==> config.mk <==
export PLATFORM = ihp-sg13g2
export DESIGN_NAME = fifo_wr_arbiter_flat
export DESIGN_NICKNAME = d
export VERILOG_FILES = /design/src/rtl/fifo_arb_pkg.sv /design/src/rtl/fifo_wr_arbiter_if.sv /design/src/rtl/rr_pick.sv /design/src/rtl/fifo_wr_arbiter.sv /design/src/flat_wrapper.sv
export SDC_FILE = /design/constraint.sdc
export NUM_CORES = 1
export LEC_CHECK = 0
export ABC_CLOCK_PERIOD_IN_PS = 1100
export BUFFER_PORTS_ARGS = -buffer_cell sg13g2_buf_2
export CORE_MARGIN = 20
export CORE_UTILIZATION = 48
export DETAILED_ROUTE_END_ITERATION = 6
export GPL_TIMING_DRIVEN = 0
export PLACE_DENSITY_LB_ADDON = 0.15
export SLEW_MARGIN = 20
export SYNTH_ARGS = -nofsm -noshare
export SYNTH_HDL_FRONTEND = slang
export SYNTH_HIERARCHICAL = 1
export SYNTH_SLANG_ARGS = --single-unit
==> constraint.sdc <==
create_clock -name i_clk -period 1.1 [get_ports i_clk]
set_input_delay 0.11 -clock i_clk [delete_from_list [all_inputs] [get_ports i_clk]]
set_output_delay 0.11 -clock i_clk [all_outputs]
set_load 0.005 [all_outputs]
==> src/rtl/fifo_arb_pkg.sv <==
// Shared state type and width helpers for the FIFO write arbiter.
package fifo_arb_pkg;

  typedef enum logic [0:0] {IDLE, GRANT} arb_state_e;

  function automatic int unsigned id_w(int unsigned num_req);
    return (num_req > 1) ? $clog2(num_req) : 1;
  endfunction

  function automatic int unsigned cnt_w(int unsigned max_beats);
    return $clog2(max_beats + 1);
  endfunction

endpackage

==> src/rtl/fifo_wr_arbiter_if.sv <==
// Producer-side and FIFO-side signals of the write arbiter, bundled with modports.
interface fifo_wr_arbiter_if
  import fifo_arb_pkg::*;
#(
  parameter int unsigned NUM_REQ    = 4,
  parameter int unsigned DATA_WIDTH = 8
);
  localparam int unsigned IdW = id_w(NUM_REQ);

  logic [NUM_REQ-1:0]            req_valid;
  logic [NUM_REQ*DATA_WIDTH-1:0] req_data;
  logic [NUM_REQ-1:0]            req_last;
  logic [NUM_REQ-1:0]            req_ready;
  logic                          fifo_wr_en;
  logic [DATA_WIDTH-1:0]         fifo_wr_data;
  logic                          fifo_full;
  logic                          grant_valid;
  logic [IdW-1:0]                grant_id;
  logic                          trunc_pulse;

  modport master (
    output req_valid, req_data, req_last, fifo_full,
    input  req_ready, fifo_wr_en, fifo_wr_data, grant_valid, grant_id, trunc_pulse
  );

  modport slave (
    input  req_valid, req_data, req_last, fifo_full,
    output req_ready, fifo_wr_en, fifo_wr_data, grant_valid, grant_id, trunc_pulse
  );

endinterface

==> src/rtl/rr_pick.sv <==
// Combinational round-robin pick: rotate by pointer, priority-encode, un-rotate.
module rr_pick
  import fifo_arb_pkg::*;
#(
  parameter int unsigned NUM_REQ = 4,
  localparam int unsigned IdW    = id_w(NUM_REQ)
) (
  input  logic [NUM_REQ-1:0] i_req,
  input  logic [IdW-1:0]     i_ptr,
  output logic [IdW-1:0]     o_winner,
  output logic               o_any
);

  logic [NUM_REQ-1:0] w_rot;
  logic [IdW-1:0]     w_idx;
  logic [31:0]        w_sum;

  // w_rot[i] holds the request that sits i places above the pointer.
  always_comb begin
    w_rot = '0;
    for (int unsigned i = 0; i < NUM_REQ; i++) begin
      for (int unsigned j = 0; j < NUM_REQ; j++) begin
        if ((i + 32'(i_ptr)) % NUM_REQ == j) begin
          w_rot[i] = i_req[j];
        end
      end
    end
  end

  always_comb begin
    w_idx = '0;
    o_any = 1'b0;
    for (int unsigned i = 0; i < NUM_REQ; i++) begin
      if (w_rot[i] && !o_any) begin
        w_idx = IdW'(i);
        o_any = 1'b1;
      end
    end
    w_sum = 32'(w_idx) + 32'(i_ptr);
    if (w_sum >= NUM_REQ) begin
      w_sum = w_sum - NUM_REQ;
    end
    o_winner = IdW'(w_sum);
  end

endmodule

==> src/rtl/fifo_wr_arbiter.sv <==
// Round-robin arbiter sharing one FIFO write port; grants lock per packet, capped at MAX_BEATS.
module fifo_wr_arbiter
  import fifo_arb_pkg::*;
#(
  parameter int unsigned NUM_REQ    = 4,
  parameter int unsigned DATA_WIDTH = 8,
  parameter int unsigned MAX_BEATS  = 16
) (
  input  logic             i_clk,
  input  logic             i_rst_n,
  fifo_wr_arbiter_if.slave io_bus
);

  localparam int unsigned IdW  = id_w(NUM_REQ);
  localparam int unsigned CntW = cnt_w(MAX_BEATS);

  arb_state_e      r_state;
  logic [IdW-1:0]  r_rr_ptr;
  logic [IdW-1:0]  r_grant_id;
  logic [CntW-1:0] r_beat_cnt;
  logic            r_trunc;

  logic [IdW-1:0]        w_winner;
  logic [IdW-1:0]        w_next_id;
  logic                  w_any;
  logic                  w_granted;
  logic                  w_valid_g;
  logic                  w_last_g;
  logic                  w_accept;
  logic [NUM_REQ-1:0]    w_ready;
  logic [DATA_WIDTH-1:0] w_data;

  rr_pick #(
    .NUM_REQ (NUM_REQ)
  ) u_rr_pick (
    .i_req    (io_bus.req_valid),
    .i_ptr    (r_rr_ptr),
    .o_winner (w_winner),
    .o_any    (w_any)
  );

  assign w_granted = (r_state == GRANT);
  assign w_accept  = w_valid_g && !io_bus.fifo_full;
  assign w_next_id = (r_grant_id == IdW'(NUM_REQ - 1)) ? '0 : r_grant_id + IdW'(1);

  always_comb begin
    w_valid_g = 1'b0;
    w_last_g  = 1'b0;
    w_ready   = '0;
    w_data    = '0;
    for (int unsigned i = 0; i < NUM_REQ; i++) begin
      if (w_granted && (r_grant_id == IdW'(i))) begin
        w_valid_g  = io_bus.req_valid[i];
        w_last_g   = io_bus.req_last[i];
        w_ready[i] = !io_bus.fifo_full;
        w_data     = io_bus.req_data[i*DATA_WIDTH +: DATA_WIDTH];
      end
    end
  end

  always_ff @(posedge i_clk) begin
    if (!i_rst_n) begin
      r_state    <= IDLE;
      r_rr_ptr   <= '0;
      r_grant_id <= '0;
      r_beat_cnt <= '0;
      r_trunc    <= 1'b0;
    end else begin
      r_trunc <= 1'b0;
      unique case (r_state)
        IDLE: begin
          if (w_any) begin
            r_grant_id <= w_winner;
            r_beat_cnt <= '0;
            r_state    <= GRANT;
          end
        end
        GRANT: begin
          // A dropped valid on the holder is a bubble; only an accepted beat can release.
          if (w_accept) begin
            r_beat_cnt <= r_beat_cnt + CntW'(1);
            if (w_last_g) begin
              r_state  <= IDLE;
              r_rr_ptr <= w_next_id;
            end else if (r_beat_cnt == CntW'(MAX_BEATS - 1)) begin
              r_state  <= IDLE;
              r_rr_ptr <= w_next_id;
              r_trunc  <= 1'b1;
            end
          end
        end
        default: r_state <= IDLE;
      endcase
    end
  end

  assign io_bus.req_ready    = w_ready;
  assign io_bus.fifo_wr_en   = w_accept;
  assign io_bus.fifo_wr_data = w_data;
  assign io_bus.grant_valid  = w_granted;
  assign io_bus.grant_id     = r_grant_id;
  assign io_bus.trunc_pulse  = r_trunc;

endmodule

==> src/flat_wrapper.sv <==
// flat-port wrapper written by rule: the top's interface ports become plain ports
module fifo_wr_arbiter_flat import fifo_arb_pkg::*;
#(
  parameter int unsigned NUM_REQ    = 4,
  parameter int unsigned DATA_WIDTH = 8,
  parameter int unsigned MAX_BEATS  = 16
)
  (i_clk, i_rst_n, io_bus_req_valid, io_bus_req_data, io_bus_req_last, io_bus_fifo_full, io_bus_req_ready, io_bus_fifo_wr_en, io_bus_fifo_wr_data, io_bus_grant_valid, io_bus_grant_id, io_bus_trunc_pulse);
  fifo_wr_arbiter_if #(.NUM_REQ(NUM_REQ), .DATA_WIDTH(DATA_WIDTH)) io_bus_i ();
  input  logic i_clk;
  input  logic i_rst_n;
  input wire logic [$bits(io_bus_i.req_valid)-1:0] io_bus_req_valid;
  input wire logic [$bits(io_bus_i.req_data)-1:0] io_bus_req_data;
  input wire logic [$bits(io_bus_i.req_last)-1:0] io_bus_req_last;
  input wire logic [$bits(io_bus_i.fifo_full)-1:0] io_bus_fifo_full;
  output wire logic [$bits(io_bus_i.req_ready)-1:0] io_bus_req_ready;
  output wire logic [$bits(io_bus_i.fifo_wr_en)-1:0] io_bus_fifo_wr_en;
  output wire logic [$bits(io_bus_i.fifo_wr_data)-1:0] io_bus_fifo_wr_data;
  output wire logic [$bits(io_bus_i.grant_valid)-1:0] io_bus_grant_valid;
  output wire logic [$bits(io_bus_i.grant_id)-1:0] io_bus_grant_id;
  output wire logic [$bits(io_bus_i.trunc_pulse)-1:0] io_bus_trunc_pulse;
  assign io_bus_i.req_valid = io_bus_req_valid;
  assign io_bus_i.req_data = io_bus_req_data;
  assign io_bus_i.req_last = io_bus_req_last;
  assign io_bus_i.fifo_full = io_bus_fifo_full;
  assign io_bus_req_ready = io_bus_i.req_ready;
  assign io_bus_fifo_wr_en = io_bus_i.fifo_wr_en;
  assign io_bus_fifo_wr_data = io_bus_i.fifo_wr_data;
  assign io_bus_grant_valid = io_bus_i.grant_valid;
  assign io_bus_grant_id = io_bus_i.grant_id;
  assign io_bus_trunc_pulse = io_bus_i.trunc_pulse;
  fifo_wr_arbiter #(.NUM_REQ(NUM_REQ), .DATA_WIDTH(DATA_WIDTH), .MAX_BEATS(MAX_BEATS)) u_core (.i_clk(i_clk), .i_rst_n(i_rst_n), .io_bus(io_bus_i));
endmodule
==> ihp-sg13g2_excerpts/config.mk <==
# Excerpt of ihp-sg13g2/config.mk
# The design's config.mk overrides what is set with ?=.
export DONT_USE_CELLS += \
sg13g2_lgcp_1 \
sg13g2_sighold \
sg13g2_slgcp_1 \
sg13g2_dfrbp_2
export IO_PLACER_V ?= Metal2
export IO_PLACER_H ?= Metal3
export MIN_ROUTING_LAYER    ?= Metal2
export MAX_ROUTING_LAYER    ?= Metal5
==> ihp-sg13g2_excerpts/tech.lef <==
# Excerpt of ihp-sg13g2/lef/sg13g2_tech.lef
LAYER Metal1
  TYPE ROUTING ;
  DIRECTION HORIZONTAL ;
  PITCH 0.42 ;
  WIDTH 0.16 ;
END Metal1
LAYER Metal2
  TYPE ROUTING ;
  DIRECTION VERTICAL ;
  PITCH 0.48 ;
  WIDTH 0.20 ;
END Metal2
LAYER Metal3
  TYPE ROUTING ;
  DIRECTION HORIZONTAL ;
  PITCH 0.42 ;
  WIDTH 0.20 ;
END Metal3
LAYER Metal4
  TYPE ROUTING ;
  DIRECTION VERTICAL ;
  PITCH 0.48 ;
  WIDTH 0.20 ;
END Metal4
LAYER Metal5
  TYPE ROUTING ;
  DIRECTION HORIZONTAL ;
  PITCH 0.42 ;
  WIDTH 0.20 ;
END Metal5
# Excerpt of ihp-sg13g2/lef/sg13g2_stdcell.lef
SITE CoreSite
  CLASS CORE ;
  SIZE 0.48 BY 3.78 ;
END CoreSite
==> ihp-sg13g2_excerpts/setRC.tcl <==
# Excerpt of ihp-sg13g2/setRC.tcl
# Resistance in kohm and capacitance in pF, per um of wire. Final timing uses extracted values instead.
set_layer_rc -layer Metal2 -resistance 2.53519E-03 -capacitance 1.69121E-04
set_layer_rc -layer Metal3 -resistance 1.54329E-03 -capacitance 1.82832E-04
set_layer_rc -layer Metal4 -resistance 6.31424E-04 -capacitance 1.66454E-04
set_layer_rc -layer Metal5 -resistance 6.84051E-04 -capacitance 8.57431E-05
set_wire_rc -signal -resistance 2.07259E-03 -capacitance 1.73072E-04
set_wire_rc -clock -resistance 2.48603E-03 -capacitance 1.44812E-04
==> ihp-sg13g2_excerpts/cells.lib <==
/* An excerpt, not the whole library; the values are those that the flow read. Cells: for some kinds
   of gate, the type with the most total area after synthesis of run 1. It also covers part of the
   worst setup path after synthesis of run 1. Some of that path's arcs have their delay table, in
   full. Where several tables fit an arc's edges, the slowest sets its delay; tables that set no
   delay on this path are left out. Everything else is left out. */
/* ihp-sg13g2/lib/sg13g2_stdcell_typ_1p20V_25C.lib */
library (sg13g2_stdcell_typ_1p20V_25C) {
  delay_model : table_lookup;
  capacitive_load_unit (1,pf);
  leakage_power_unit : "1pW";
  time_unit : "1ns";
  voltage_unit : "1V";
  input_threshold_pct_fall : 50;
  input_threshold_pct_rise : 50;
  nom_temperature : 25;
  nom_voltage : 1.2;
  output_threshold_pct_fall : 50;
  output_threshold_pct_rise : 50;
  slew_lower_threshold_pct_fall : 20;
  slew_lower_threshold_pct_rise : 20;
  slew_upper_threshold_pct_fall : 80;
  slew_upper_threshold_pct_rise : 80;
  operating_conditions (sg13g2_stdcell_typ_1p20V_25C) {
    process : 1;
    temperature : 25;
    voltage : 1.2;
  }
  lu_table_template (TIMING_DELAY_7x7ds1) {
    variable_1 : input_net_transition;
    variable_2 : total_output_net_capacitance;
  }
  cell (sg13g2_and2_1) {
    area : 9.072;
    cell_leakage_power : 137.61;
    pin (X) {
      direction : "output";
      function : "(A*B)";
    }
    pin (A) {
      direction : "input";
      capacitance : 0.00254256;
    }
    pin (B) {
      direction : "input";
      capacitance : 0.00253612;
    }
  }
  cell (sg13g2_buf_16) {
    area : 45.36;
    pin (X) {
      direction : "output";
      function : "A";
      timing () {
        related_pin : "A";
        timing_sense : positive_unate;
        timing_type : combinational;
        cell_fall (TIMING_DELAY_7x7ds1) {
          index_1 ("0.0186, 0.0966, 0.174, 0.3294, 0.6408, 1.263, 2.5074");
          index_2 ("0.001, 0.3744, 0.624, 1.0368, 1.728, 2.88, 4.8");
          values ( \
            "0.0631229, 0.12956, 0.165312, 0.223308, 0.320019, 0.480939, 0.749005", \
            "0.100157, 0.167888, 0.203552, 0.261638, 0.358405, 0.519348, 0.78702", \
            "0.124746, 0.194519, 0.230303, 0.288416, 0.385101, 0.546034, 0.813954", \
            "0.160312, 0.234926, 0.270804, 0.328902, 0.425571, 0.586231, 0.854067", \
            "0.208986, 0.292811, 0.329244, 0.386726, 0.482565, 0.643289, 0.910704", \
            "0.26891, 0.367907, 0.406347, 0.464199, 0.560185, 0.719694, 0.985989", \
            "0.346639, 0.465055, 0.50836, 0.569306, 0.66554, 0.826143, 1.0922" \
          );
        }
      }
    }
    pin (A) {
      direction : "input";
      capacitance : 0.0170499;
    }
  }
  cell (sg13g2_dfrbpq_1) {
    area : 48.9888;
    cell_leakage_power : 510.516;
    pin (Q) {
      direction : "output";
      function : "IQ";
      timing () {
        related_pin : "CLK";
        timing_sense : non_unate;
        timing_type : rising_edge;
        cell_fall (TIMING_DELAY_7x7ds1) {
          index_1 ("0.0186, 0.0966, 0.174, 0.3294, 0.6408, 1.263, 2.5074");
          index_2 ("0.001, 0.0234, 0.039, 0.0648, 0.108, 0.18, 0.3");
          values ( \
            "0.154285, 0.209118, 0.243731, 0.300859, 0.396453, 0.555453, 0.820278", \
            "0.191894, 0.246853, 0.281603, 0.338701, 0.434144, 0.593605, 0.857955", \
            "0.217177, 0.272107, 0.306819, 0.363899, 0.459339, 0.618299, 0.883161", \
            "0.253708, 0.308658, 0.343414, 0.400468, 0.495945, 0.654813, 0.919667", \
            "0.304544, 0.359502, 0.394272, 0.451322, 0.546755, 0.705678, 0.97054", \
            "0.373717, 0.428682, 0.463415, 0.520528, 0.615938, 0.774976, 1.03977", \
            "0.460282, 0.51517, 0.549932, 0.607023, 0.702482, 0.861511, 1.12629" \
          );
        }
      }
    }
    pin (CLK) {
      direction : "input";
      capacitance : 0.00276968;
    }
    pin (D) {
      direction : "input";
      capacitance : 0.00141962;
    }
    pin (RESET_B) {
      direction : "input";
      capacitance : 0.00508666;
    }
    ff (IQ,IQN) {
      clear : "RESET_B'";
      clocked_on : "CLK";
      next_state : "D";
    }
  }
  cell (sg13g2_mux4_1) {
    area : 38.1024;
    cell_leakage_power : 464.975;
    pin (X) {
      direction : "output";
      function : "(A0*(!S0*!S1))+(A1*(S0*!S1))+(A2*(!S0*S1))+(A3*(S0*S1))";
      timing () {
        related_pin : "S0";
        timing_sense : negative_unate;
        timing_type : combinational;
        when : "(A2 * !A3 * S1)";
        cell_rise (TIMING_DELAY_7x7ds1) {
          index_1 ("0.0186, 0.0966, 0.174, 0.3294, 0.6408, 1.263, 2.5074");
          index_2 ("0.001, 0.0234, 0.039, 0.0648, 0.108, 0.18, 0.3");
          values ( \
            "0.175779, 0.256402, 0.301511, 0.373926, 0.494211, 0.694209, 1.02728", \
            "0.21308, 0.294029, 0.338883, 0.411314, 0.532334, 0.731548, 1.06431", \
            "0.238237, 0.318773, 0.363891, 0.436381, 0.556708, 0.756573, 1.09035", \
            "0.275811, 0.356416, 0.401294, 0.473722, 0.594029, 0.793962, 1.12679", \
            "0.329027, 0.40965, 0.454814, 0.527097, 0.647316, 0.847113, 1.1798", \
            "0.400326, 0.482234, 0.526959, 0.59931, 0.719753, 0.919616, 1.25221", \
            "0.490342, 0.573973, 0.618512, 0.691125, 0.811876, 1.01172, 1.34459" \
          );
        }
      }
    }
    pin (A0) {
      direction : "input";
      capacitance : 0.0027824;
    }
    pin (A1) {
      direction : "input";
      capacitance : 0.00275974;
    }
    pin (A2) {
      direction : "input";
      capacitance : 0.00278105;
    }
    pin (A3) {
      direction : "input";
      capacitance : 0.00284281;
    }
    pin (S0) {
      direction : "input";
      capacitance : 0.00824878;
    }
    pin (S1) {
      direction : "input";
      capacitance : 0.00501805;
    }
  }
  cell (sg13g2_nand2b_1) {
    area : 9.072;
    cell_leakage_power : 128.618;
    pin (Y) {
      direction : "output";
      function : "!(!A_N*B)";
    }
    pin (A_N) {
      direction : "input";
      capacitance : 0.00224218;
    }
    pin (B) {
      direction : "input";
      capacitance : 0.00302537;
    }
  }
}
==> Cells and area after synthesis of run 1, for the excerpt's cell types <==
{ "synth_cell_usage": {"columns": ["cell", "n", "area_um2"], "rows": [
  ["dfrbpq_1", 11, 538.9],
  ["mux4_1", 9, 342.9],
  ["and2_1", 13, 117.9],
  ["nand2b_1", 9, 81.6],
  ["buf_16", 1, 45.4],
  ["other types (25)", 74, 738.4],
  ["all cells", 117, 1865.2]
]} }

==> Cell delays on the worst setup path before layout of run 1 <==
Ideal clock, no wire load.
{ "synth_path_start": {"kind": "flip-flop to flip-flop", "launch_clk_at_ns": 0.0000} }
{ "synth_arcs": {"columns": ["cell", "arc", "edge_in_out", "input_slew_ns", "fanout", "load_cap_pF", "cell_delay_ns", "t_out_ns"], "rows": [
  ["dfrbpq_1", "CLK->Q", "rise->fall", 0.0000, 2, 0.0218, 0.1961, 0.1961],
  ["buf_16", "A->X", "fall->fall", 0.0740, 8, 0.0456, 0.0975, 0.2936],
  ["mux4_1", "S0->X", "fall->rise", 0.0262, 4, 0.0149, 0.2296, 0.5232],
  ["nand2_2", "A->Y", "rise->fall", 0.0806, 4, 0.0162, 0.0832, 0.6064],
  ["a21oi_2", "B1->Y", "fall->rise", 0.0706, 3, 0.0132, 0.0956, 0.7020],
  ["mux2_1", "S->X", "rise->fall", 0.0871, 1, 0.0014, 0.1692, 0.8712]
]} }
{ "synth_capture": {"arrival_time_ns": 0.8712, "t_required_ns": 0.9781, "setup_slack_ns": 0.1070} }

==> metrics, run 1 <==
outcome finished with violations; violated checks setup timing; hold path depth 2; core area ~0.0035 mm²; Rel. slew slack 91.2%; initial detailed-routing violation count between 100 and 150; Ant. Diodes 0; total CTS buffers 3; die footprint 0.0105 mm²; non-filler instance count after layout 207; crit-path max FO 6; largest net degree at the start of global routing 9; CTS tree built; crit end category flip-flop; number of global-route vias before repair 1102; first-pass GRT wire length slightly below 8000 µm; critical path data arrival time 1.15 ns; Boundary Pins 60; r2r startpoint u_core/io_bus.grant_id[1]; Avg Cell Area, Syn ~16 µm²; YS warnings 5; Seq/Total Area, Yosys around 29%; max-cap violations 0; Synth Register Bits 11; dominant cell type by area after synthesis dfrbpq_1; Critical R2R Capture u_core/r_beat_cnt[3]; DR vias/cell between 5 and 6; Detail Route Antenna Nets 0; HP Class in -> reg; Port Buffers a little under 60; multiplexer area fraction after synthesis ~25%; share of cells above drive strength 1 43.0%; Cells after Synth approximately 120; post-placement cell area roughly 0.0025 mm²; Die H around 100 µm; antenna violations before repair 0; CTS clk-pin slew, worst paths ~0.080 ns; Finish-stage setup viols 2; Final Hold Viols 0; Area contributors post-synth dfrbpq_1 (29%), mux4_1 (18%), mux2_1 (6.8%), and2_1 (6.3%), nand2b_1 (4.4%); Startpoint Class flip-flop; WL per Instance roughly 27 µm; XOR/XNOR share of the synthesized area less than 1%; Compound-Gate Fraction of Synth Area under 10%; Final Skew between 0.01 and 0.015 ns; overall routing resource usage 6.96%; Worst Hold Launch i_rst_n; Final HPWL DP between 4000 and 5000 µm; P_leak ~0.068 µW; Worst VDD drop roughly 0.0028 V; crit path time final 1.11 ns; Rows 15; fmax between 900 and 1000 MHz; placed insts 191; Simple-Gate Fraction of Synth Area 27.8%; maximum root-to-sink buffer count 2; Period Utilization, post-route 101%; Register-to-Register Setup Slack -0.009 ns; Num Clock Sinks 11; Routed WL between 5000 and 6000 µm; synthesized area 0.00187 mm²; combinational family with the most area after synthesis simple AND/OR/NAND/NOR gates; Final Cell Area 0.00280 mm²; Post-route DRC 0; clock latency on the worst-skew pair roughly 0.18 ns; Die Wd between 100 and 150 µm; synthesis-to-layout area growth 49.9%; unrepaired setup endpoints after global routing true; via count ~1200; root buf cell buf_2; Clock H-tree levels 1; grt ovf 0; worst-margin pin slew between 0.2 and 0.25 ns; hold buffers post-CTS 0; post-synth top area share a little under 30%; P per Cell Area approximately 350 mW/mm²; Synth cell types 30; max-slew violation count 0; Worst Slack Setup Final -0.00863 ns; max-fanout violation count 0; drt pass-1 iters 4; initial core utilization between 50% and 60%; tap cell count 0; Min-Delay Endpoint u_core/io_bus.trunc_pulse; RePlAce Congestion slightly above 0.5; Nets between 200 and 300; Register-to-Register Path Depth 5; CP required about 1.1 ns; WS Path Type reg -> reg; Critical Path Source u_core/io_bus.grant_id[1]
kinds of logic (layout without fill, tap and decap cells):
| logic type | after synthesis | after routing |
|---|---|---|
| AO/OA/AOI/OAI | 18 | 18 |
| XOR/XNOR | 1 | 1 |
| buffers and inverters | 14 | 94 |
| flip-flops | 11 | 11 |
| multiplexers | 16 | 16 |
| other | 1 | 11 |
| AND/OR/NAND/NOR | 56 | 56 |
power by group:
part           internal, µW  total [µW]  switching, µW
combinational           164         271            107
clock                  57.6         151           93.1
sequential              545         550           4.94
synthesized netlist by cell type, drive strengths merged:
cell type	number
nand2	8
o21ai	6
nand2b	9
mux2	7
nand4	2
buf	6
nor2	6
or4	1
a22oi	1
dfrbpq	11
nand3b	2
a221oi	1
mux4	9
nor3	3
and4	1
and2	13
nor2b	5
inv	8
xnor2	1
or2	3
nand3	1
tiehi	1
a21oi	10
and3	2
sequential cells by signal (all words and copies together), names as in the netlist:
| signal | flops |
|---|---|
| u_core/io_bus.trunc_pulse | 1 |
| u_core/r_beat_cnt | 5 |
| u_core/io_bus.grant_valid | 1 |
| u_core/io_bus.grant_id | 2 |
| u_core/r_rr_ptr | 2 |
worst max-delay path, cell delays in order (launching register included):
cell      delay, ns
dfrbpq_2       0.22
buf_16         0.08
mux4_1         0.26
nand4_1        0.18
mux2_1         0.18
a21oi_2        0.06
final cells by class:
type                            count  area, µm²
Multi-Input combinational cell     91       1210
Clock inverter                      1       5.44
Clock buffer                        3       27.2
Tie cell                           11       79.8
Buffer                              6        118
Timing Repair Buffer               76        758
Fill cell                         152        715
Inverter                            8       52.6
Sequential cell                    11        543
worst max path at each step:
stage / endpoint / slack (ns) / depth (start not counted)
finish: u_core/r_beat_cnt[3] / -0.009 / 5
global route: u_core/r_beat_cnt[3] / -0.05 / 5
CTS: io_bus_fifo_wr_data[0] / 0.001 / 6
detailed placement: u_core/r_rr_ptr[1] / -0.05 / 6
global placement: u_core/r_rr_ptr[1] / 0.03 / 5
floorplan: u_core/r_rr_ptr[0] / 0.11 / 5
layout by cell type, fill, tap and decap left out, drive strengths merged:
cell    netlist  routed
and3          2       2
dfrbpq       11      11
inv           8       9
nand3b        2       2
tiehi         1      11
or4           1       1
a221oi        1       1
a22oi         1       1
mux4          9       9
nand2         8       8
and4          1       1
nand3         1       1
o21ai         6       6
nor2          6       6
nor2b         5       5
or2           3       3
and2         13      13
buf           6      85
nand2b        9       9
xnor2         1       1
nor3          3       3
nand4         2       2
mux2          7       7
a21oi        10      10
layer usage:
metal / wire length, µm / share of wire (%) / vias to the layer above / track usage, %
Metal5: 0 / 0 / - / 0
Metal4: 155 / 2.7 / 0 / 0
Metal3: 1830 / 32 / 43 / 8.79
Metal2: 3670 / 65 / 542 / 20.7
Metal1: - / - / 598 / -
repair_timing:
item,CTS,global route
pin swaps,2,6
resized for setup,14,17
cloned,0,0
setup buffers,1,11
endpoints found under the setup margin,19,18
metrics by stage:
stage / power, µW / setup WS, ns / util, % / hold WS [ns] / TNS (ns)
after detailed placement: 787 / -0.0494 / 71.5 / 0.296 / -0.124
after global routing: 1010 / -0.0462 / 79.6 / 0.0904 / -0.249
after CTS: 937 / 0.00108 / 74.1 / 0.102 / 0
after floorplan: 683 / 0.107 / - / 0.204 / 0
final: 972 / -0.00863 / 79.6 / 0.103 / -0.0140
after global placement: 774 / 0.0269 / 70.4 / 0.296 / 0
(Power assumes the default switching activity.)
==> inputs of run 2 (changes only) <==
Settings changed: ABC_CLOCK_PERIOD_IN_PS 1100 to 900, CORE_UTILIZATION 48 to 43.
Clock period 1.1 ns to 0.9 ns, I/O delays scaled along.
==> run 2 against run 1 <==
The flow still finishes with violations (setup timing). Highest routed layer unchanged. Setup slack worse by 0.16 ns. Total power is 22% higher. Clock-buffer cell count stayed put. Routed wire length is 1.6% lower.
==> metrics, run 2 (synthesis results as in run 1) <==
outcome finished with violations; violated checks setup timing; Startpoint Class flip-flop; Num Clock Sinks 11; Comb pwr share roughly 28%; hold buffers post-CTS 0; Hold WS 0.0945 ns; RePlAce Congestion 0.494; power share of the clock group roughly 16%; Worst Slack Setup Final -0.164 ns; CTS clk-pin slew, worst paths 0.07 ns; initial core utilization a little under half; initial detailed-routing violation count 66; Period Utilization, post-route 118%; CP max stage cell dfrbpq_2; Rows 16; synthesis-to-layout area growth 49.9%; Final Skew approximately 0.0043 ns; max-cap violations 0; Boundary Pins 60; tap cell count 0; fmax between 900 and 1000 MHz; CP required around 0.94 ns; Power Internal just over 900 µW; unrepaired setup endpoints after global routing true; Filler Cells Inserted between 200 and 250; Clock H-tree levels 1; P_leak approximately 0.090 µW; Worst VDD drop slightly below 0.005 V; share of cells above drive strength 1 between 40% and 50%; Worst Hold Launch i_rst_n; wire length on Metal4 roughly 130 µm; max FFs per register 5; crit end category flip-flop; slowest stage delay, CP between 0.2 and 0.3 ns; max-slew violation count 0; first-pass GRT wire length about 8200 µm; HP Class in -> reg; root buf cell buf_2; overall routing resource usage 6.89%; crit-path leading delay family flip-flops; CP Buf/Inv Count 2; Critical Path Source u_core/io_bus.grant_id[1]; total CTS buffers 3; Rel. slew slack between 90% and 100%; P per Cell Area 425 mW/mm²; crit-path max FO 6; drt pass-1 iters 4; maximum root-to-sink buffer count 2; largest net degree at the start of global routing 9; CTS tree built; commonest non-fill, non-tap cell in the layout buf_2; Die H 106 µm; antenna violations before repair 0; Switch Pwr around 260 µW; grt ovf 0; Routed Metal2 length between 3000 and 4000 µm; Final HPWL DP between 4000 and 5000 µm; max-fanout violation count 0; clock latency on the worst-skew pair between 0.15 and 0.2 ns; crit path time final around 1.1 ns; uppermost routed layer Metal4; Routed WL around 5600 µm; Final Hold Viols 0; Ant. Diodes 0; post-placement cell area around 0.0025 mm²; WS Path Type reg -> reg; r2r startpoint u_core/io_bus.grant_id[1]; Port Buffers 59; Detail Route Antenna Nets 0; final design utilization between 70% and 80%; Metal3 wire length approximately 1800 µm; worst path cell trace buf_8 > mux2_1 > a22oi_1 > a21oi_2 > buf_1 > nor3_2; via count between 1000 and 1500; Nets 256; Final Cell Area approximately 0.0028 mm²; Die Wd 106 µm; critical path data arrival time about 1.1 ns; core area ~0.004 mm²; Finish-stage setup viols 22; sw frac a little over a fifth; Post-route DRC 0; DR vias/cell roughly 5.5; number of global-route vias before repair around 1200; die footprint between 0.01 and 0.015 mm²; Most flops, register u_core/r_beat_cnt; worst-margin pin slew 0.201 ns; WL per Instance ~26 µm; most frequent cells in the layout buf_2 (66), buf_1 (16), and2_1 (13); Sequential Power Share 56.8%
## run 2: repair_timing
item	CTS	global route
pin swaps	4	4
setup buffers	14	5
endpoints found under the setup margin	24	24
resized for setup	21	7
## run 2: through the flow
| stage | setup WS [ns] | cells | total power [µW] | setup TNS, ns |
|---|---|---|---|---|
| 2_1_floorplan | -0.0675 | 127 | 835 | -0.280 |
| 3_3_place_gp | -0.168 | 186 | 948 | -1.34 |
| 3_5_place_dp | -0.303 | 191 | 967 | -3.67 |
| 4_1_cts | -0.182 | 208 | 1180 | -2.95 |
| 5_1_grt | -0.212 | 212 | 1230 | -3.70 |
| 6_report | -0.164 | 212 | 1190 | -2.42 |
## run 2: path summary, 6_finish.rpt
check / slack, ns / cells past startpoint / to
setup reg to reg: -0.16 / 6 / u_core/io_bus.grant_valid
hold reg to reg: 0.35 / 2 / u_core/r_beat_cnt[1]
setup / recovery: -0.16 / 6 / u_core/io_bus.grant_valid
hold / removal: 0.09 / 2 / u_core/io_bus.trunc_pulse
## run 2: routing by layer
layer   vias up  GRT usage, %
Metal5        -             0
Metal4        0             0
Metal3       33          8.60
Metal2      535          20.6
Metal1      608             -
## run 2: power groups by stage
stage               Combinational, µW  Clock (µW)  Sequential, µW
global placement                  263           0             685
CTS                               318         186             674
detailed placement                281           0             686
floorplan                         151           0             685
finish                            328         186             676
global route                      351         208             674
## run 2: area by class of cell
type,count,area (µm²),area share (%)
timing repair buffer,83,804,28.7
sequential,11,546,19.5
multi-input combinational,91,1220,43.6
clock buffer,3,27.2,0.973
inverter,8,50.8,1.82
buffer,4,63.5,2.27
clock inverter,1,5.44,0.195
tie,11,79.8,2.86
## run 2: worst register-to-register path: stages, from the launching register on
cell,delay (ns)
dfrbpq_2,0.25
buf_8,0.10
mux2_1,0.16
a22oi_1,0.12
a21oi_2,0.12
buf_1,0.09
nor3_2,0.09
==> inputs of run 3 (changes only) <==
Settings changed: HOLD_SLACK_MARGIN set to 0.03, REMOVE_ABC_BUFFERS set to 1.
==> run 3 against run 2 <==
The run still ends with setup timing unresolved. Non-clock buffer count decreased by 4. Routed wire length shrank 3.7%. Sequential power hardly changed. Total power barely moved. Utilization grew 0.41 points. Via count shrank 3.8%. Clock-buffer cell count is the same. Clock skew is 0.0018 ns lower. Critical path type unchanged. Critical endpoint is now u_core/r_beat_cnt[2]. Largest cell class unchanged.
==> metrics, run 3 (synthesis results as in run 1) <==
commonest non-fill, non-tap cell in the layout buf_2; CTS tree built; core area roughly 0.004 mm²; Period Utilization, post-route 125%; number of global-route vias before repair 1139; Startpoint Class flip-flop; Ant. Diodes 0; Worst Slack Setup Final -0.222 ns; Detail Route Antenna Nets 0; crit-path max FO 6; max-cap violations 0; Nets about 250; max FFs per register 5; root buf cell buf_2; Metal3 wire length roughly 1700 µm; P per Cell Area 423 mW/mm²; DR vias/cell 5.44; post-placement cell area about 0.0024 mm²; total CTS buffers 3; Critical R2R Capture u_core/r_beat_cnt[2]; Worst VDD drop a little over 0.005 V; clock latency on the worst-skew pair between 0.15 and 0.2 ns; Setup crit end u_core/r_beat_cnt[2]; setup TNS -3.39 ns; Register-to-Register Setup Slack -0.22 ns; HP Class in -> reg; Routed WL ~5300 µm; grt ovf 0; critical path data arrival time between 1 and 1.5 ns; Critical Path Source u_core/io_bus.grant_id[1]; Register-to-Register Path Depth 7; outcome finished with violations; CP required approximately 0.95 ns; r2r startpoint u_core/io_bus.grant_id[1]; Rows 16; Most flops, register u_core/r_beat_cnt; CTS clk-pin slew, worst paths ~0.070 ns; Finish-stage setup viols 22; worst-margin pin slew about 0.21 ns; synthesis-to-layout area growth 50.8%; first-pass GRT wire length 7730 µm; max-fanout violation count 0; fmax around 890 MHz; Num Clock Sinks 11; share of cells above drive strength 1 42.8%; Final Skew roughly 0.0025 ns; Final Cell Area ~0.0028 mm²; Port Buffers 59; Boundary Pins 60; tap cell count 0; unrepaired setup endpoints after global routing true; Routed Metal2 length 3510 µm; Final HPWL DP approximately 4300 µm; Post-route DRC 0; wire length on Metal4 125 µm; Clock H-tree levels 1; overall routing resource usage around 6.5%; drt pass-1 iters 4; initial core utilization between 40% and 50%; WS Path Type reg -> reg; via count about 1100; P_leak 0.0928 µW; Final Hold Viols 0; violated checks setup timing; RePlAce Congestion between 0.5 and 0.6; crit end category flip-flop; Die H around 110 µm; Die Wd between 100 and 150 µm; maximum root-to-sink buffer count 2; Rel. slew slack 91.7%; max-slew violation count 0; largest net degree at the start of global routing 9; most frequent cells in the layout buf_2 (63), buf_1 (14), and2_1 (13); WL per Instance approximately 26 µm; hold buffers post-CTS 0; die footprint 0.0112 mm²; antenna violations before repair 0; crit path time final between 1 and 1.5 ns; initial detailed-routing violation count 47
-- run 3: stage by stage --
step,power (µW),setup slack [ns],hold slack (ns),util [%],std cells
after floorplan,824,-0.316,0.184,-,121
after global placement,935,-0.483,0.275,60.3,180
after detailed placement,951,-0.706,0.277,61.8,188
after CTS,1180,-0.225,0.0905,70.0,208
after global routing,1240,-0.266,0.0879,71.2,208
final,1190,-0.222,0.0904,71.2,208
-- run 3: power by group --
group / internal [µW] / total [µW] / switching [µW]
clock network: 70.4 / 187 / 116
logic: 200 / 328 / 128
registers: 668 / 674 / 6.33
-- run 3: critical path, stage by stage, from the launching register on --
cell      delay, ns
dfrbpq_2       0.21
buf_8          0.08
buf_16         0.07
mux4_1         0.24
buf_1          0.10
nand3_1        0.09
mux2_1         0.16
a21oi_2        0.06
-- run 3: area by class of cell --
class                   instances  area [µm²]
clock inverters                 1        5.44
tie cells                      11        79.8
flip-flops and latches         11         544
inverters                       8        47.2
repair buffers                 83         884
clock buffers                   3        27.2
fillers                       196        1140
multi-input cells              91        1220
-- run 3: metal layers --
layer / part of all wire (%) / GRT usage (%) / up-vias
Metal1: - / - / 599
Metal2: 66 / 19.3 / 506
Metal3: 32 / 8.26 / 26
Metal4: 2.3 / 0 / 0
Metal5: 0 / 0 / -
-- run 3: timing repair --
item                       4_1_cts  5_1_grt
setup buffers                   16        1
setup endpoints to repair       25       25
pin swaps                        8        7
gates resized for setup         29        8
gates cloned                     0        0
-- run 3: worst min path at each step --
stage	start	slack (ns)	depth (start not counted)	to
after floorplan	i_rst_n	0.18	1	u_core/io_bus.trunc_pulse
after global placement	i_rst_n	0.27	2	u_core/io_bus.trunc_pulse
after detailed placement	i_rst_n	0.28	2	u_core/io_bus.trunc_pulse
after CTS	i_rst_n	0.09	2	u_core/io_bus.trunc_pulse
after global routing	i_rst_n	0.09	2	u_core/io_bus.trunc_pulse
final	i_rst_n	0.09	2	u_core/io_bus.trunc_pulse
